<file path="src/rtl/mips_pkg.sv">
// Shared definitions for the multi-cycle MIPS controller: state encoding,
// opcode values, mux select codes and the control-word layout.
// Optional feature macro: MIPS_MC_ADDI_EN adds the ADDIEX/ADDIWB states.
package mips_pkg;

  typedef enum logic [3:0] {
    S_IDLE   = 4'd0,
    S_FETCH  = 4'd1,
    S_DECODE = 4'd2,
    S_MEMADR = 4'd3,
    S_MEMRD  = 4'd4,
    S_MEMWB  = 4'd5,
    S_MEMWR  = 4'd6,
    S_RTEXEC = 4'd7,
    S_RTWB   = 4'd8,
    S_BEQ    = 4'd9,
`ifdef MIPS_MC_ADDI_EN
    S_JUMP   = 4'd10,
    S_ADDIEX = 4'd11,
    S_ADDIWB = 4'd12
`else
    S_JUMP   = 4'd10
`endif
  } state_e;

  localparam logic [5:0] OP_RTYPE = 6'b000000;
  localparam logic [5:0] OP_LW    = 6'b100011;
  localparam logic [5:0] OP_SW    = 6'b101011;
  localparam logic [5:0] OP_BEQ   = 6'b000100;
  localparam logic [5:0] OP_J     = 6'b000010;
  localparam logic [5:0] OP_ADDI  = 6'b001000;

  localparam logic [1:0] ALUOP_ADD   = 2'b00;
  localparam logic [1:0] ALUOP_SUB   = 2'b01;
  localparam logic [1:0] ALUOP_FUNCT = 2'b10;

  localparam logic [1:0] PCSRC_ALU    = 2'b00;
  localparam logic [1:0] PCSRC_ALUOUT = 2'b01;
  localparam logic [1:0] PCSRC_JUMP   = 2'b10;

  localparam logic [1:0] SRCB_REG     = 2'b00;
  localparam logic [1:0] SRCB_FOUR    = 2'b01;
  localparam logic [1:0] SRCB_IMM     = 2'b10;
  localparam logic [1:0] SRCB_IMM_SH2 = 2'b11;

  typedef struct packed {
    logic       pc_write;
    logic       pc_write_cond;
    logic       ior_d;
    logic       mem_read;
    logic       mem_write;
    logic       mem_to_reg;
    logic       ir_write;
    logic       alu_src_a;
    logic       reg_write;
    logic       reg_dst;
    logic [1:0] pc_source;
    logic [1:0] alu_src_b;
    logic [1:0] alu_op;
  } ctrl_t;

  // Last state of an instruction; leaving it for FETCH retires the instruction.
  function automatic logic is_terminal(input state_e s);
    logic t;
    t = 1'b0;
    case (s)
      S_MEMWB, S_MEMWR, S_RTWB, S_BEQ, S_JUMP: t = 1'b1;
`ifdef MIPS_MC_ADDI_EN
      S_ADDIWB: t = 1'b1;
`endif
      default: t = 1'b0;
    endcase
    return t;
  endfunction

endpackage

</file>
<file path="src/rtl/mips_mc_decode.sv">
// Combinational state-to-control-word decoder (Moore outputs).
// Optional feature macro: MIPS_MC_ADDI_EN decodes the addi states.
module mips_mc_decode
  import mips_pkg::*;
(
  input  state_e state,
  output ctrl_t  ctrl
);

  // Every field defaults to 0; each state only raises what it needs.
  always_comb begin
    ctrl = '0;
    case (state)
      S_FETCH: begin
        ctrl.mem_read  = 1'b1;
        ctrl.ir_write  = 1'b1;
        ctrl.alu_src_b = SRCB_FOUR;
        ctrl.pc_write  = 1'b1;
        ctrl.alu_op    = ALUOP_ADD;
        ctrl.pc_source = PCSRC_ALU;
      end
      S_DECODE: begin
        ctrl.alu_src_b = SRCB_IMM_SH2;
        ctrl.alu_op    = ALUOP_ADD;
      end
      S_MEMADR: begin
        ctrl.alu_src_a = 1'b1;
        ctrl.alu_src_b = SRCB_IMM;
        ctrl.alu_op    = ALUOP_ADD;
      end
      S_MEMRD: begin
        ctrl.mem_read = 1'b1;
        ctrl.ior_d    = 1'b1;
      end
      S_MEMWB: begin
        ctrl.reg_write  = 1'b1;
        ctrl.mem_to_reg = 1'b1;
      end
      S_MEMWR: begin
        ctrl.mem_write = 1'b1;
        ctrl.ior_d     = 1'b1;
      end
      S_RTEXEC: begin
        ctrl.alu_src_a = 1'b1;
        ctrl.alu_src_b = SRCB_REG;
        ctrl.alu_op    = ALUOP_FUNCT;
      end
      S_RTWB: begin
        ctrl.reg_write = 1'b1;
        ctrl.reg_dst   = 1'b1;
      end
      S_BEQ: begin
        ctrl.alu_src_a     = 1'b1;
        ctrl.alu_op        = ALUOP_SUB;
        ctrl.pc_write_cond = 1'b1;
        ctrl.pc_source     = PCSRC_ALUOUT;
      end
      S_JUMP: begin
        ctrl.pc_write  = 1'b1;
        ctrl.pc_source = PCSRC_JUMP;
      end
`ifdef MIPS_MC_ADDI_EN
      S_ADDIEX: begin
        ctrl.alu_src_a = 1'b1;
        ctrl.alu_src_b = SRCB_IMM;
        ctrl.alu_op    = ALUOP_ADD;
      end
      S_ADDIWB: begin
        ctrl.reg_write = 1'b1;
      end
`endif
      default: ctrl = '0;
    endcase
  end

endmodule

</file>
<file path="src/rtl/mips_mc_ctrl.sv">
// Multi-cycle MIPS control unit: Moore FSM, retired-instruction counter and
// sticky illegal-opcode flag. Control outputs come from mips_mc_decode.
// Optional feature macro: MIPS_MC_ADDI_EN enables the addi instruction.
module mips_mc_ctrl
  import mips_pkg::*;
#(
  parameter int CNT_W = 32
) (
  input  logic             clk,
  input  logic             rst_n,
  input  logic             start,
  input  logic [5:0]       opcode,
  output logic             PCWrite,
  output logic             PCWriteCond,
  output logic             IorD,
  output logic             MemRead,
  output logic             MemWrite,
  output logic             MemToReg,
  output logic             IRWrite,
  output logic             AluSrcA,
  output logic             RegWrite,
  output logic             RegDst,
  output logic [1:0]       PCSource,
  output logic [1:0]       AluSrcB,
  output logic [1:0]       AluOp,
  output logic             illegal,
  output logic [CNT_W-1:0] instr_count,
  output logic [3:0]       state_o
);

  state_e state_q;
  state_e state_d;
  logic   decode_bad;
  ctrl_t  ctrl;

  // State register; reset aborts any instruction in flight.
  always_ff @(posedge clk or negedge rst_n) begin
    if (!rst_n) state_q <= S_IDLE;
    else        state_q <= state_d;
  end

  // Next-state logic; start overrides everything, stray encodings fall to IDLE.
  always_comb begin
    state_d    = S_IDLE;
    decode_bad = 1'b0;
    if (start) begin
      state_d = S_IDLE;
    end else begin
      case (state_q)
        S_IDLE:   state_d = S_FETCH;
        S_FETCH:  state_d = S_DECODE;
        S_DECODE: begin
          case (opcode)
            OP_LW, OP_SW: state_d = S_MEMADR;
            OP_RTYPE:     state_d = S_RTEXEC;
            OP_BEQ:       state_d = S_BEQ;
            OP_J:         state_d = S_JUMP;
`ifdef MIPS_MC_ADDI_EN
            OP_ADDI:      state_d = S_ADDIEX;
`endif
            default: begin
              state_d    = S_FETCH;
              decode_bad = 1'b1;
            end
          endcase
        end
        // Only lw and sw reach MEMADR, so bit 3 of the opcode picks the path.
        S_MEMADR: state_d = (opcode == OP_SW) ? S_MEMWR : S_MEMRD;
        S_MEMRD:  state_d = S_MEMWB;
        S_RTEXEC: state_d = S_RTWB;
        S_MEMWB, S_MEMWR, S_RTWB, S_BEQ, S_JUMP: state_d = S_FETCH;
`ifdef MIPS_MC_ADDI_EN
        S_ADDIEX: state_d = S_ADDIWB;
        S_ADDIWB: state_d = S_FETCH;
`endif
        default:  state_d = S_IDLE;
      endcase
    end
  end

  // Retire counter: counts terminal-state exits to FETCH, wraps naturally.
  always_ff @(posedge clk or negedge rst_n) begin
    if (!rst_n) begin
      instr_count <= '0;
    end else if (!start && state_d == S_FETCH && is_terminal(state_q)) begin
      instr_count <= instr_count + CNT_W'(1);
    end
  end

  // Sticky illegal flag: set on a bad decode, cleared when leaving IDLE.
  always_ff @(posedge clk or negedge rst_n) begin
    if (!rst_n) begin
      illegal <= 1'b0;
    end else if (!start) begin
      if (state_q == S_IDLE) illegal <= 1'b0;
      else if (decode_bad)   illegal <= 1'b1;
    end
  end

  mips_mc_decode u_decode (
    .state (state_q),
    .ctrl  (ctrl)
  );

  assign PCWrite     = ctrl.pc_write;
  assign PCWriteCond = ctrl.pc_write_cond;
  assign IorD        = ctrl.ior_d;
  assign MemRead     = ctrl.mem_read;
  assign MemWrite    = ctrl.mem_write;
  assign MemToReg    = ctrl.mem_to_reg;
  assign IRWrite     = ctrl.ir_write;
  assign AluSrcA     = ctrl.alu_src_a;
  assign RegWrite    = ctrl.reg_write;
  assign RegDst      = ctrl.reg_dst;
  assign PCSource    = ctrl.pc_source;
  assign AluSrcB     = ctrl.alu_src_b;
  assign AluOp       = ctrl.alu_op;
  assign state_o     = state_q;

endmodule

</file>
<file path="config.mk">
export PLATFORM = asap7
export DESIGN_NAME = mips_mc_ctrl
export DESIGN_NICKNAME = d
export VERILOG_FILES = /design/src/rtl/mips_pkg.sv /design/src/rtl/mips_mc_decode.sv /design/src/rtl/mips_mc_ctrl.sv
export SDC_FILE = /design/constraint.sdc
export NUM_CORES = 1
export LEC_CHECK = 0
export ABC_AREA = 1
export BUFFER_PORTS_ARGS = -buffer_cell BUFx4_ASAP7_75t_R
export CAP_MARGIN = 20
export CORE_ASPECT_RATIO = 2
export CORE_MARGIN = 2
export CORE_UTILIZATION = 40
export CORNER = BC
export CTS_CLUSTER_DIAMETER = 8
export DETAILED_ROUTE_END_ITERATION = 8
export PLACE_DENSITY = 0.75
export REMOVE_ABC_BUFFERS = 1
export SYNTH_ARGS = -nofsm -noshare
export SYNTH_HDL_FRONTEND = slang
export SYNTH_SLANG_ARGS = --single-unit
</file>
<file path="constraint.sdc">
# times in ps, capacitances in fF
create_clock -name clk -period 422 [get_ports clk]
set_input_delay 84.4 -clock clk [delete_from_list [all_inputs] [get_ports clk]]
set_output_delay 84.4 -clock clk [all_outputs]
set_load 0.5 [all_outputs]
</file>
======== Yosys cells after proc, flatten, opt, wreduce, memory -nomap -nowiden ========
Index checks and enable logic that the tools add are counted.
word-level totals
  word-level logic and storage cells ...... 59
  input port bits ......................... 9
  output and inout port bits .............. 53
  bits in registers ....................... 37
operators by class
  multiplexer cells ....................... 23
  add/subtract/negate cells ............... 1
  equality and inequality tests ........... 15
  reduce and logical (&&, ||, !) cells .... 16
  bitwise operators ....................... 1
operators with widths
  cell                                                                    count
  32-bit by 1-bit adder with 32-bit output (second input constant)        1
  4-bit one-hot mux with 6 select lines                                   1
  4-bit by 3-bit equality test with 1-bit output (second input constant)  4
  1-bit two-way mux                                                       16
  4-bit one-hot mux with 4 select lines                                   1
  4-bit equality test (second input constant)                             3
  6-bit equality test (second input constant)                             2
  2-bit OR reduction                                                      5
  5-bit OR reduction                                                      2
  4-bit by 1-bit equality test with 1-bit output (second input constant)  2
  4-bit by 2-bit equality test with 1-bit output (second input constant)  2
  2-bit one-hot mux with 2 select lines                                   2
  6-bit by 2-bit equality test with 1-bit output (second input constant)  1
  6-bit by 3-bit equality test with 1-bit output (second input constant)  1
  6-bit logical NOT                                                       1
  2-bit one-hot mux with 3 select lines                                   1
  6-bit OR reduction                                                      1
  4-bit logical NOT                                                       1
  4-bit two-way mux                                                       1
  3-bit OR reduction                                                      1
  1-bit logical AND                                                       2
  2-bit two-way mux                                                       1
  2-bit AND reduction                                                     1
  2-bit nonzero test                                                      1
  other kinds (2)                                                         2

======== Longest topological paths before layout ========
Gate-level depths: netlist of the first run.
  word-level depth ........................ 8
  mapped depth ............................ 9
  depth with buffers taken out ............ 8

======== By module ========
Synthesis of the first run repeated with hierarchy kept, for this count alone.
second synthesis, totals
  cells, all modules ...................... 288
  area, all modules ....................... 38.229 um2
modules (own cells, without submodules)
  module          cells an instance  sequential area each (um2)  area an instance (um2)  times used
  mips_mc_ctrl    254                14.026                      35.415                  1
  mips_mc_decode  34                 0.000                       2.814                   1

======== Least setup slack after synthesis of the first run ========
Ideal clock, no wire load.
  kind .................................... register -> output
  from .................................... register state_q[3], in the netlist state_o[3]
  to ...................................... output port AluSrcA
  stages on the path, launching flop included .. 6
  path slack .............................. 205.5 ps
  required time ........................... 337.6 ps
  path buffers ............................ 0
  data arrival time ....................... 132.1 ps
  cells stage by stage .................... DFFASRHQNx1 > INVx3 > NAND2x2 > INVx1 > AND2x2 > AO21x1
between the ends
  longest elaborated chain between the ends .. 3
  elaborated cells between the ends (all ways) .. 5
  those cells by class .................... eq/ne: 3; mux: 1; reduce/logical: 1
RTL lines
  item                                                                          RTL line              RTL
  start: declaration                                                            mips_mc_ctrl.sv:31    state_e state_q;
  start signal: assignment                                                      mips_mc_ctrl.sv:39    else state_q <= state_d;
  4-bit by 2-bit equality test with 1-bit output, or another cell as far along  mips_mc_decode.sv:13  case (state)
  3-bit OR reduction (no source line) *                                         --
  1-bit two-way mux *                                                           mips_mc_decode.sv:13
  end: declaration                                                              mips_mc_ctrl.sv:20    output logic AluSrcA,
Every way passes the cells marked *; elsewhere a longest branch is shown, timed or not.

======== Final worst setup path of the first run ========
Same ends and word-level chain as after synthesis.

==> results of run 1 <==
==> state kept, by name, indices dropped and copies added (netlist names) <==
register	count
state_o	4
instr_count	32
illegal	1
==> layer usage <==
metal  routed length (microns)  vias up  track usage
M4                          53       50       0.0175
M7                           0        -            0
M5                          37        0       0.0216
M6                           0        0            0
M3                         464      112        0.129
M2                         219     1330       0.0772
M1                           -      976            -
==> through the flow <==
stage,cells,cell area [sq um],total power [mW]
floorplan,300,37.9,0.198
global placement,459,46.9,0.243
detailed placement,459,46.9,0.243
CTS,467,48.0,0.352
global route,467,48.0,0.361
finish,467,48.0,0.349
==> path summary, 6_finish.rpt <==
check	start	to	cells past startpoint	slack (ps)
max	state_o[3]	AluSrcA	6	134
min	illegal	illegal	1	40
max reg2reg	state_o[1]	instr_count[31]	6	204
min reg2reg	illegal	illegal	1	40
max in group asynchronous	rst_n	instr_count[19]	1	346
min in group asynchronous	rst_n	instr_count[2]	1	49
==> cells by family after synthesis <==
family,synth area share
compound gates,0.0596
simple gates,0.373
buf+inv,0.0739
flops,0.382
other cells,0.00119
xor+xnor,0.110
==> power breakdown <==
part	internal [mW]	total [mW]	leakage [nW]	switching, mW
logic	0.0574	0.111	23.4	0.0537
registers	0.112	0.128	4.19	0.0156
clock network	0.0654	0.110	0.913	0.0447
total	0.235	0.349	28.5	0.114
==> cell type report <==
class                           count  share of cell area
Multi-Input combinational cell    175               0.415
Sequential cell                    37               0.292
Clock buffer                        8              0.0228
Timing Repair Buffer               61               0.130
Tap cell                           98              0.0595
Tie cell                           37              0.0337
Inverter                           51              0.0480
==> cell usage in the layout, fill, tap and decap left out, types with 6 or more instances in the layout <==
master	count
OA21x2	6
NOR2x1	39
AOI21x1	6
NAND2x1	17
NAND3x1	15
AO21x1	6
AND2x2	21
BUFx4	66
AND3x1	16
DFFASRHQNx1	37
XOR2x2	23
INVx1	48
TIEHIx1	37
==> flow_summary_export.csv, run 1 <==
group,metric,value,unit
outcome,status,"completed",
floorplan,die_w,10.8,microns
routing,routed_wl,774,microns
setup_path,critPathBufInv,3,
routing,drtIter0Drc,87,
synth,yosysTopAreaCell,"DFFASRHQNx1",
run,cap_violations,0,
layout,layout-drive-gt1-share,0.363,
synth,ys_ff_latch,37,
sta,hold_viol_final,0,
clock_network,root_buffer,"BUFx4",
setup_path,worst_setup_path_end_kind,"output port",
layout,fill_cells,473,
pwr,p_leak,28.5,nW
placement,gp_congestion,0.583,
sta,maxSlewHeadroom,0.719,
clock_network,postCtsHoldBufs,0,
setup_path,cp.arrival,203,ps
pwr,max-vdd-ir-drop,2.32,mV
setup_path,path_class,"flip-flop to output port",
synth,synth.most_common_cell,"INVx1",
setup_path,critPathMaxStageDelay,66,ps
clock_network,clkSinkCount,37,
global_route,grt_max_degree,38,
synth,yosys_most_used_dff,"DFFASRHQNx1",
clock_network,cts_tree,"done",
synth,synth_top_area_frac,0.382,
synth,avgSynthCellArea,0.137,sq um
setup_path,slowest_stage,"DFFASRHQNx1",
routing,drc_errors,0,
clock_network,clockBufferDepth,2,
min_path,hold_class,"flip-flop to flip-flop",
setup_path,cp-start-kind,"flip-flop",
synth,ys_async_sr_fraction,1.00,
clock_network,clkLatencyLatePin,42,ps
floorplan,fp.dieH,17.5,microns
global_route,grt_overflow_total,0,
synth,synth.distinct_cells,28,
routing,vias,2468,
synth,yosys_warnings,1,
global_route,grt_pass1_vias,2521,
layout,multi_input_comb_area,19.9,sq um
setup_path,crit_fanout,7,
sta,fmaxAchievable,3.47,GHz
sta,worst_pin_slew,89.8,ps
global_route,grt.total_usage,0.0516,
floorplan,start_util,0.414,
synth,synth_area,36.7,sq um
setup_path,cpLargestDelayFamily,"flip-flops",
placement,dp_slack,181,ps
sta,fin_hold_ws,39.7,ps
synth,yosysSeqAreaShare,0.382,
clock_network,htree_levels,2,
sta,fin_skew,2.11,ps
sta,finalSetupViolCount,0,
floorplan,core_area,88.6,sq um
sta,rsz0062_at_grt,"false",
sta,tns,0,ps
floorplan,fp-row-count,49,
layout,nNetsFinal,377,
clock_network,postCtsSetupBuffers,0,
layout,syn_to_final_growth,30.9,%
sta,finalCriticalPeriod,288,ps
routing,antenna_left,0,
clock_network,cts_resized,0,
clock_network,numCtsBuffers,5,
clock_network,clkTransAtPathRegs,16,ps
sta,fin_ws,134,ps
placement,io_buffers,61,
routing,vias_per_cell,5.28,
synth,synthTopCellsByCount,"INVx1, NOR2x1, DFFASRHQNx1",
setup_path,required,338,ps
layout,seqCellArea,14.0,sq um
synth,synthCells,267,
setup_path,crit_path_cell_trace,"INVx3, NAND2x2, INVx1, AND2x2, AO21x1, BUFx4",
sta,maxSlewViolCount,0,
synth,synth_area_leaders,"DFFASRHQNx1, XOR2x2, NOR2x1",
sta,finalCritPeriodShare,0.682,
routing,first_pass_iters,4,
layout,diodes,0,
pwr,powerDensity,7270,nW/um^2
global_route,grt_pass1_wl,1220,microns
floorplan,ios,62,
layout,utilization,0.542,
floorplan,die_area,189,sq um
routing,avgRoutedWirePerCell,1.66,microns
placement,dp_hpwl,664,microns
(Power assumes the default switching activity.)
==> run 2, diff against run 1 <==
--- a/config.mk
+++ b/config.mk
@@ -5,7 +5,7 @@
 export SDC_FILE = /design/constraint.sdc
 export NUM_CORES = 1
 export LEC_CHECK = 0
-export ABC_AREA = 1
+export ABC_AREA = 0
 export BUFFER_PORTS_ARGS = -buffer_cell BUFx4_ASAP7_75t_R
 export CAP_MARGIN = 20
 export CORE_ASPECT_RATIO = 2
@@ -14,7 +14,7 @@
 export CORNER = BC
 export CTS_CLUSTER_DIAMETER = 8
 export DETAILED_ROUTE_END_ITERATION = 8
-export PLACE_DENSITY = 0.75
+export PLACE_DENSITY = 0.78
 export REMOVE_ABC_BUFFERS = 1
 export SYNTH_ARGS = -nofsm -noshare
 export SYNTH_HDL_FRONTEND = slang
==> constraint.sdc (replaced) <==
# times in ps, capacitances in fF
create_clock -name clk -period 230 [get_ports clk]
set_input_delay 46 -clock clk [delete_from_list [all_inputs] [get_ports clk]]
set_output_delay 46 -clock clk [all_outputs]
set_load 0.5 [all_outputs]
==> run 2 against run 1 <==
Routed wire length fell by 9.4%; clock-buffer cell count fell by 1; synthesized area fell by 15%; sequential cell count did not move; design area fell by 7.1%; non-clock buffer count rose by 27; first-iteration DRC count fell by 56%; global-route usage fell by 0.066 points.
==> flow_summary_export.csv, run 2 <==
group,metric,value,unit
floorplan,die_area,169,sq um
sta,fmaxAchievable,4.44,GHz
floorplan,die_w,10.2,microns
pwr,p_leak,25.0,nW
placement,gp_congestion,0.518,
setup_path,crit_fanout,5,
synth,synth.distinct_cells,27,
floorplan,fp.dieH,16.5,microns
sta,finalCritPeriodShare,0.979,
clock_network,htree_levels,2,
synth,synth_top_area_frac,0.451,
global_route,grtUsagem3,0.125,
synth,yosys_warnings,1,
clock_network,postCtsHoldBufs,0,
sta,finalCriticalPeriod,225,ps
setup_path,cp.arrival,179,ps
clock_network,root_buffer,"BUFx4",
global_route,grt_max_degree,38,
layout,largest_register_ffs,32,
pwr,powerDensity,12700,nW/um^2
outcome,status,"completed",
layout,syn_to_final_growth,43.4,%
global_route,grt_pass1_wl,1080,microns
routing,vias,2333,
synth,synth_xor_area_frac,0.148,
sta,fin_ws,4.74,ps
setup_path,reg2reg_setup_slack,7,ps
floorplan,fp-row-count,45,
layout,largest_register,"instr_count",
synth,synth_fa_ha_area_frac,0,
layout,layout-drive-gt1-share,0.415,
floorplan,ios,62,
synth,yosysSeqAreaShare,0.451,
global_route,grt_overflow_total,0,
synth,synthTopCellsByCount,"INVx1, DFFASRHQNx1, XNOR2x2",
synth,yosysTopAreaCell,"DFFASRHQNx1",
routing,drc_errors,0,
layout,nNetsFinal,346,
setup_path,path_class,"flip-flop to output port",
routing,first_pass_iters,3,
routing,routed_wl,701,microns
min_path,hold_class,"primary input to asynchronous set/reset pin",
sta,maxSlewHeadroom,0.776,
placement,placedCellCount,409,
run,cap_violations,0,
clock_network,cts_tree,"done",
global_route,m4_usage,0.0213,
synth,synth-compound-area-share,0.0726,
global_route,top_usage_layer,"M3",
placement,placed_cell_area,42.1,sq um
global_route,grt_pass1_vias,2231,
layout,fill_cells,379,
sta,tns,0,ps
sta,maxSlewViolCount,0,
sta,worst_pin_slew,71.8,ps
layout,mostFrequentLayoutCells,"BUFx4, INVx1, DFFASRHQNx1, TIEHIx1, BUFx3",
routing,antenna_left,0,
layout,fin_cells,427,
layout,final_cell_area,44.6,sq um
placement,io_buffers,61,
layout,utilization,0.596,
sta,finalSetupViolCount,0,
synth,synth-simple-area-share,0.239,
synth,synth_area_leaders,"DFFASRHQNx1, XNOR2x2, OR4x1",
clock_network,clkLatencyLatePin,41,ps
sta,fin_skew,2.33,ps
floorplan,start_util,0.416,
global_route,grt.total_usage,0.0509,
routing,drtIter0Drc,38,
floorplan,core_area,74.8,sq um
global_route,use_m2,0.0780,
clock_network,clkTransAtPathRegs,15,ps
setup_path,cp-start-kind,"flip-flop",
placement,dp_slack,10.0,ps
clock_network,clockBufferDepth,2,
pwr,finalPower,0.567,mW
synth,ys_ff_latch,37,
synth,synth_area,31.1,sq um
routing,vias_per_cell,5.46,
placement,dp_hpwl,574,microns
synth,synth.most_common_cell,"INVx1",
clock_network,numCtsBuffers,5,
setup_path,worst_setup_path_end_kind,"output port",
sta,hold_viol_final,0,
layout,diodes,0,
synth,yosys_most_used_dff,"DFFASRHQNx1",
synth,synth_comb_area_leader,"simple AND/OR/NAND/NOR gates",
pwr,max-vdd-ir-drop,2.98,mV
synth,avgSynthCellArea,0.144,sq um
routing,avgRoutedWirePerCell,1.64,microns
layout,final_common_cell,"BUFx4",
clock_network,clkSinkCount,37,
synth,synthCells,216,
sta,fin_hold_ws,14.2,ps
setup_path,required,184,ps
synth,ys_async_sr_fraction,1.00,
-- run 2: path summary, 6_finish.rpt --
check                                start               to  cells past startpoint
max                             state_o[0]       AluSrcB[0]                      5
min                                  rst_n  instr_count[30]                      1
max reg2reg                     state_o[1]  instr_count[23]                      6
min reg2reg                instr_count[31]  instr_count[31]                      2
max in group asynchronous            rst_n  instr_count[18]                      1
min in group clk                     start       state_o[3]                      2
-- run 2: cell type report --
type                    count  area, sq um  area share
clock buffers               7        0.758      0.0170
inverters                  43         1.98      0.0444
multi-input cells         125         14.6       0.326
flip-flops and latches     37         14.0       0.314
well taps                  90         2.62      0.0588
tie cells                  37         1.62      0.0363
repair buffers             88         9.05       0.203
-- run 2: logic make-up after synthesis --
family	Yosys count
buf+inv	53
xor+xnor	28
other cells	1
compound gates	20
simple gates	77
flops	37
-- run 2: report_power, final --
part           internal [mW]  switching, mW
Clock                 0.0771         0.0736
Sequential             0.216         0.0177
Combinational          0.108         0.0738
Total                  0.401          0.165
-- run 2: what timing repair did --
| item | 4_1_cts | 5_1_grt |
|---|---|---|
| pin swaps | 5 | 4 |
| endpoints found under the setup margin | 9 | 8 |
| resized for setup | 10 | 13 |
| cloned | 0 | 0 |
| setup buffers | 6 | 6 |
-- run 2: critical path: stages, from the launching register on --
cell and delay, ps:
DFFASRHQNx1 50, BUFx6f 20, INVx4 7, AND4x2 30
OR2x2 19, BUFx4f 11
-- run 2: layer usage --
layer  vias to the layer above  wire length [microns]
M2                        1263                    199
M6                           0                      0
M3                         133                    407
M4                          41                     58
M7                           -                      0
M5                           0                     35
M1                         896                      -
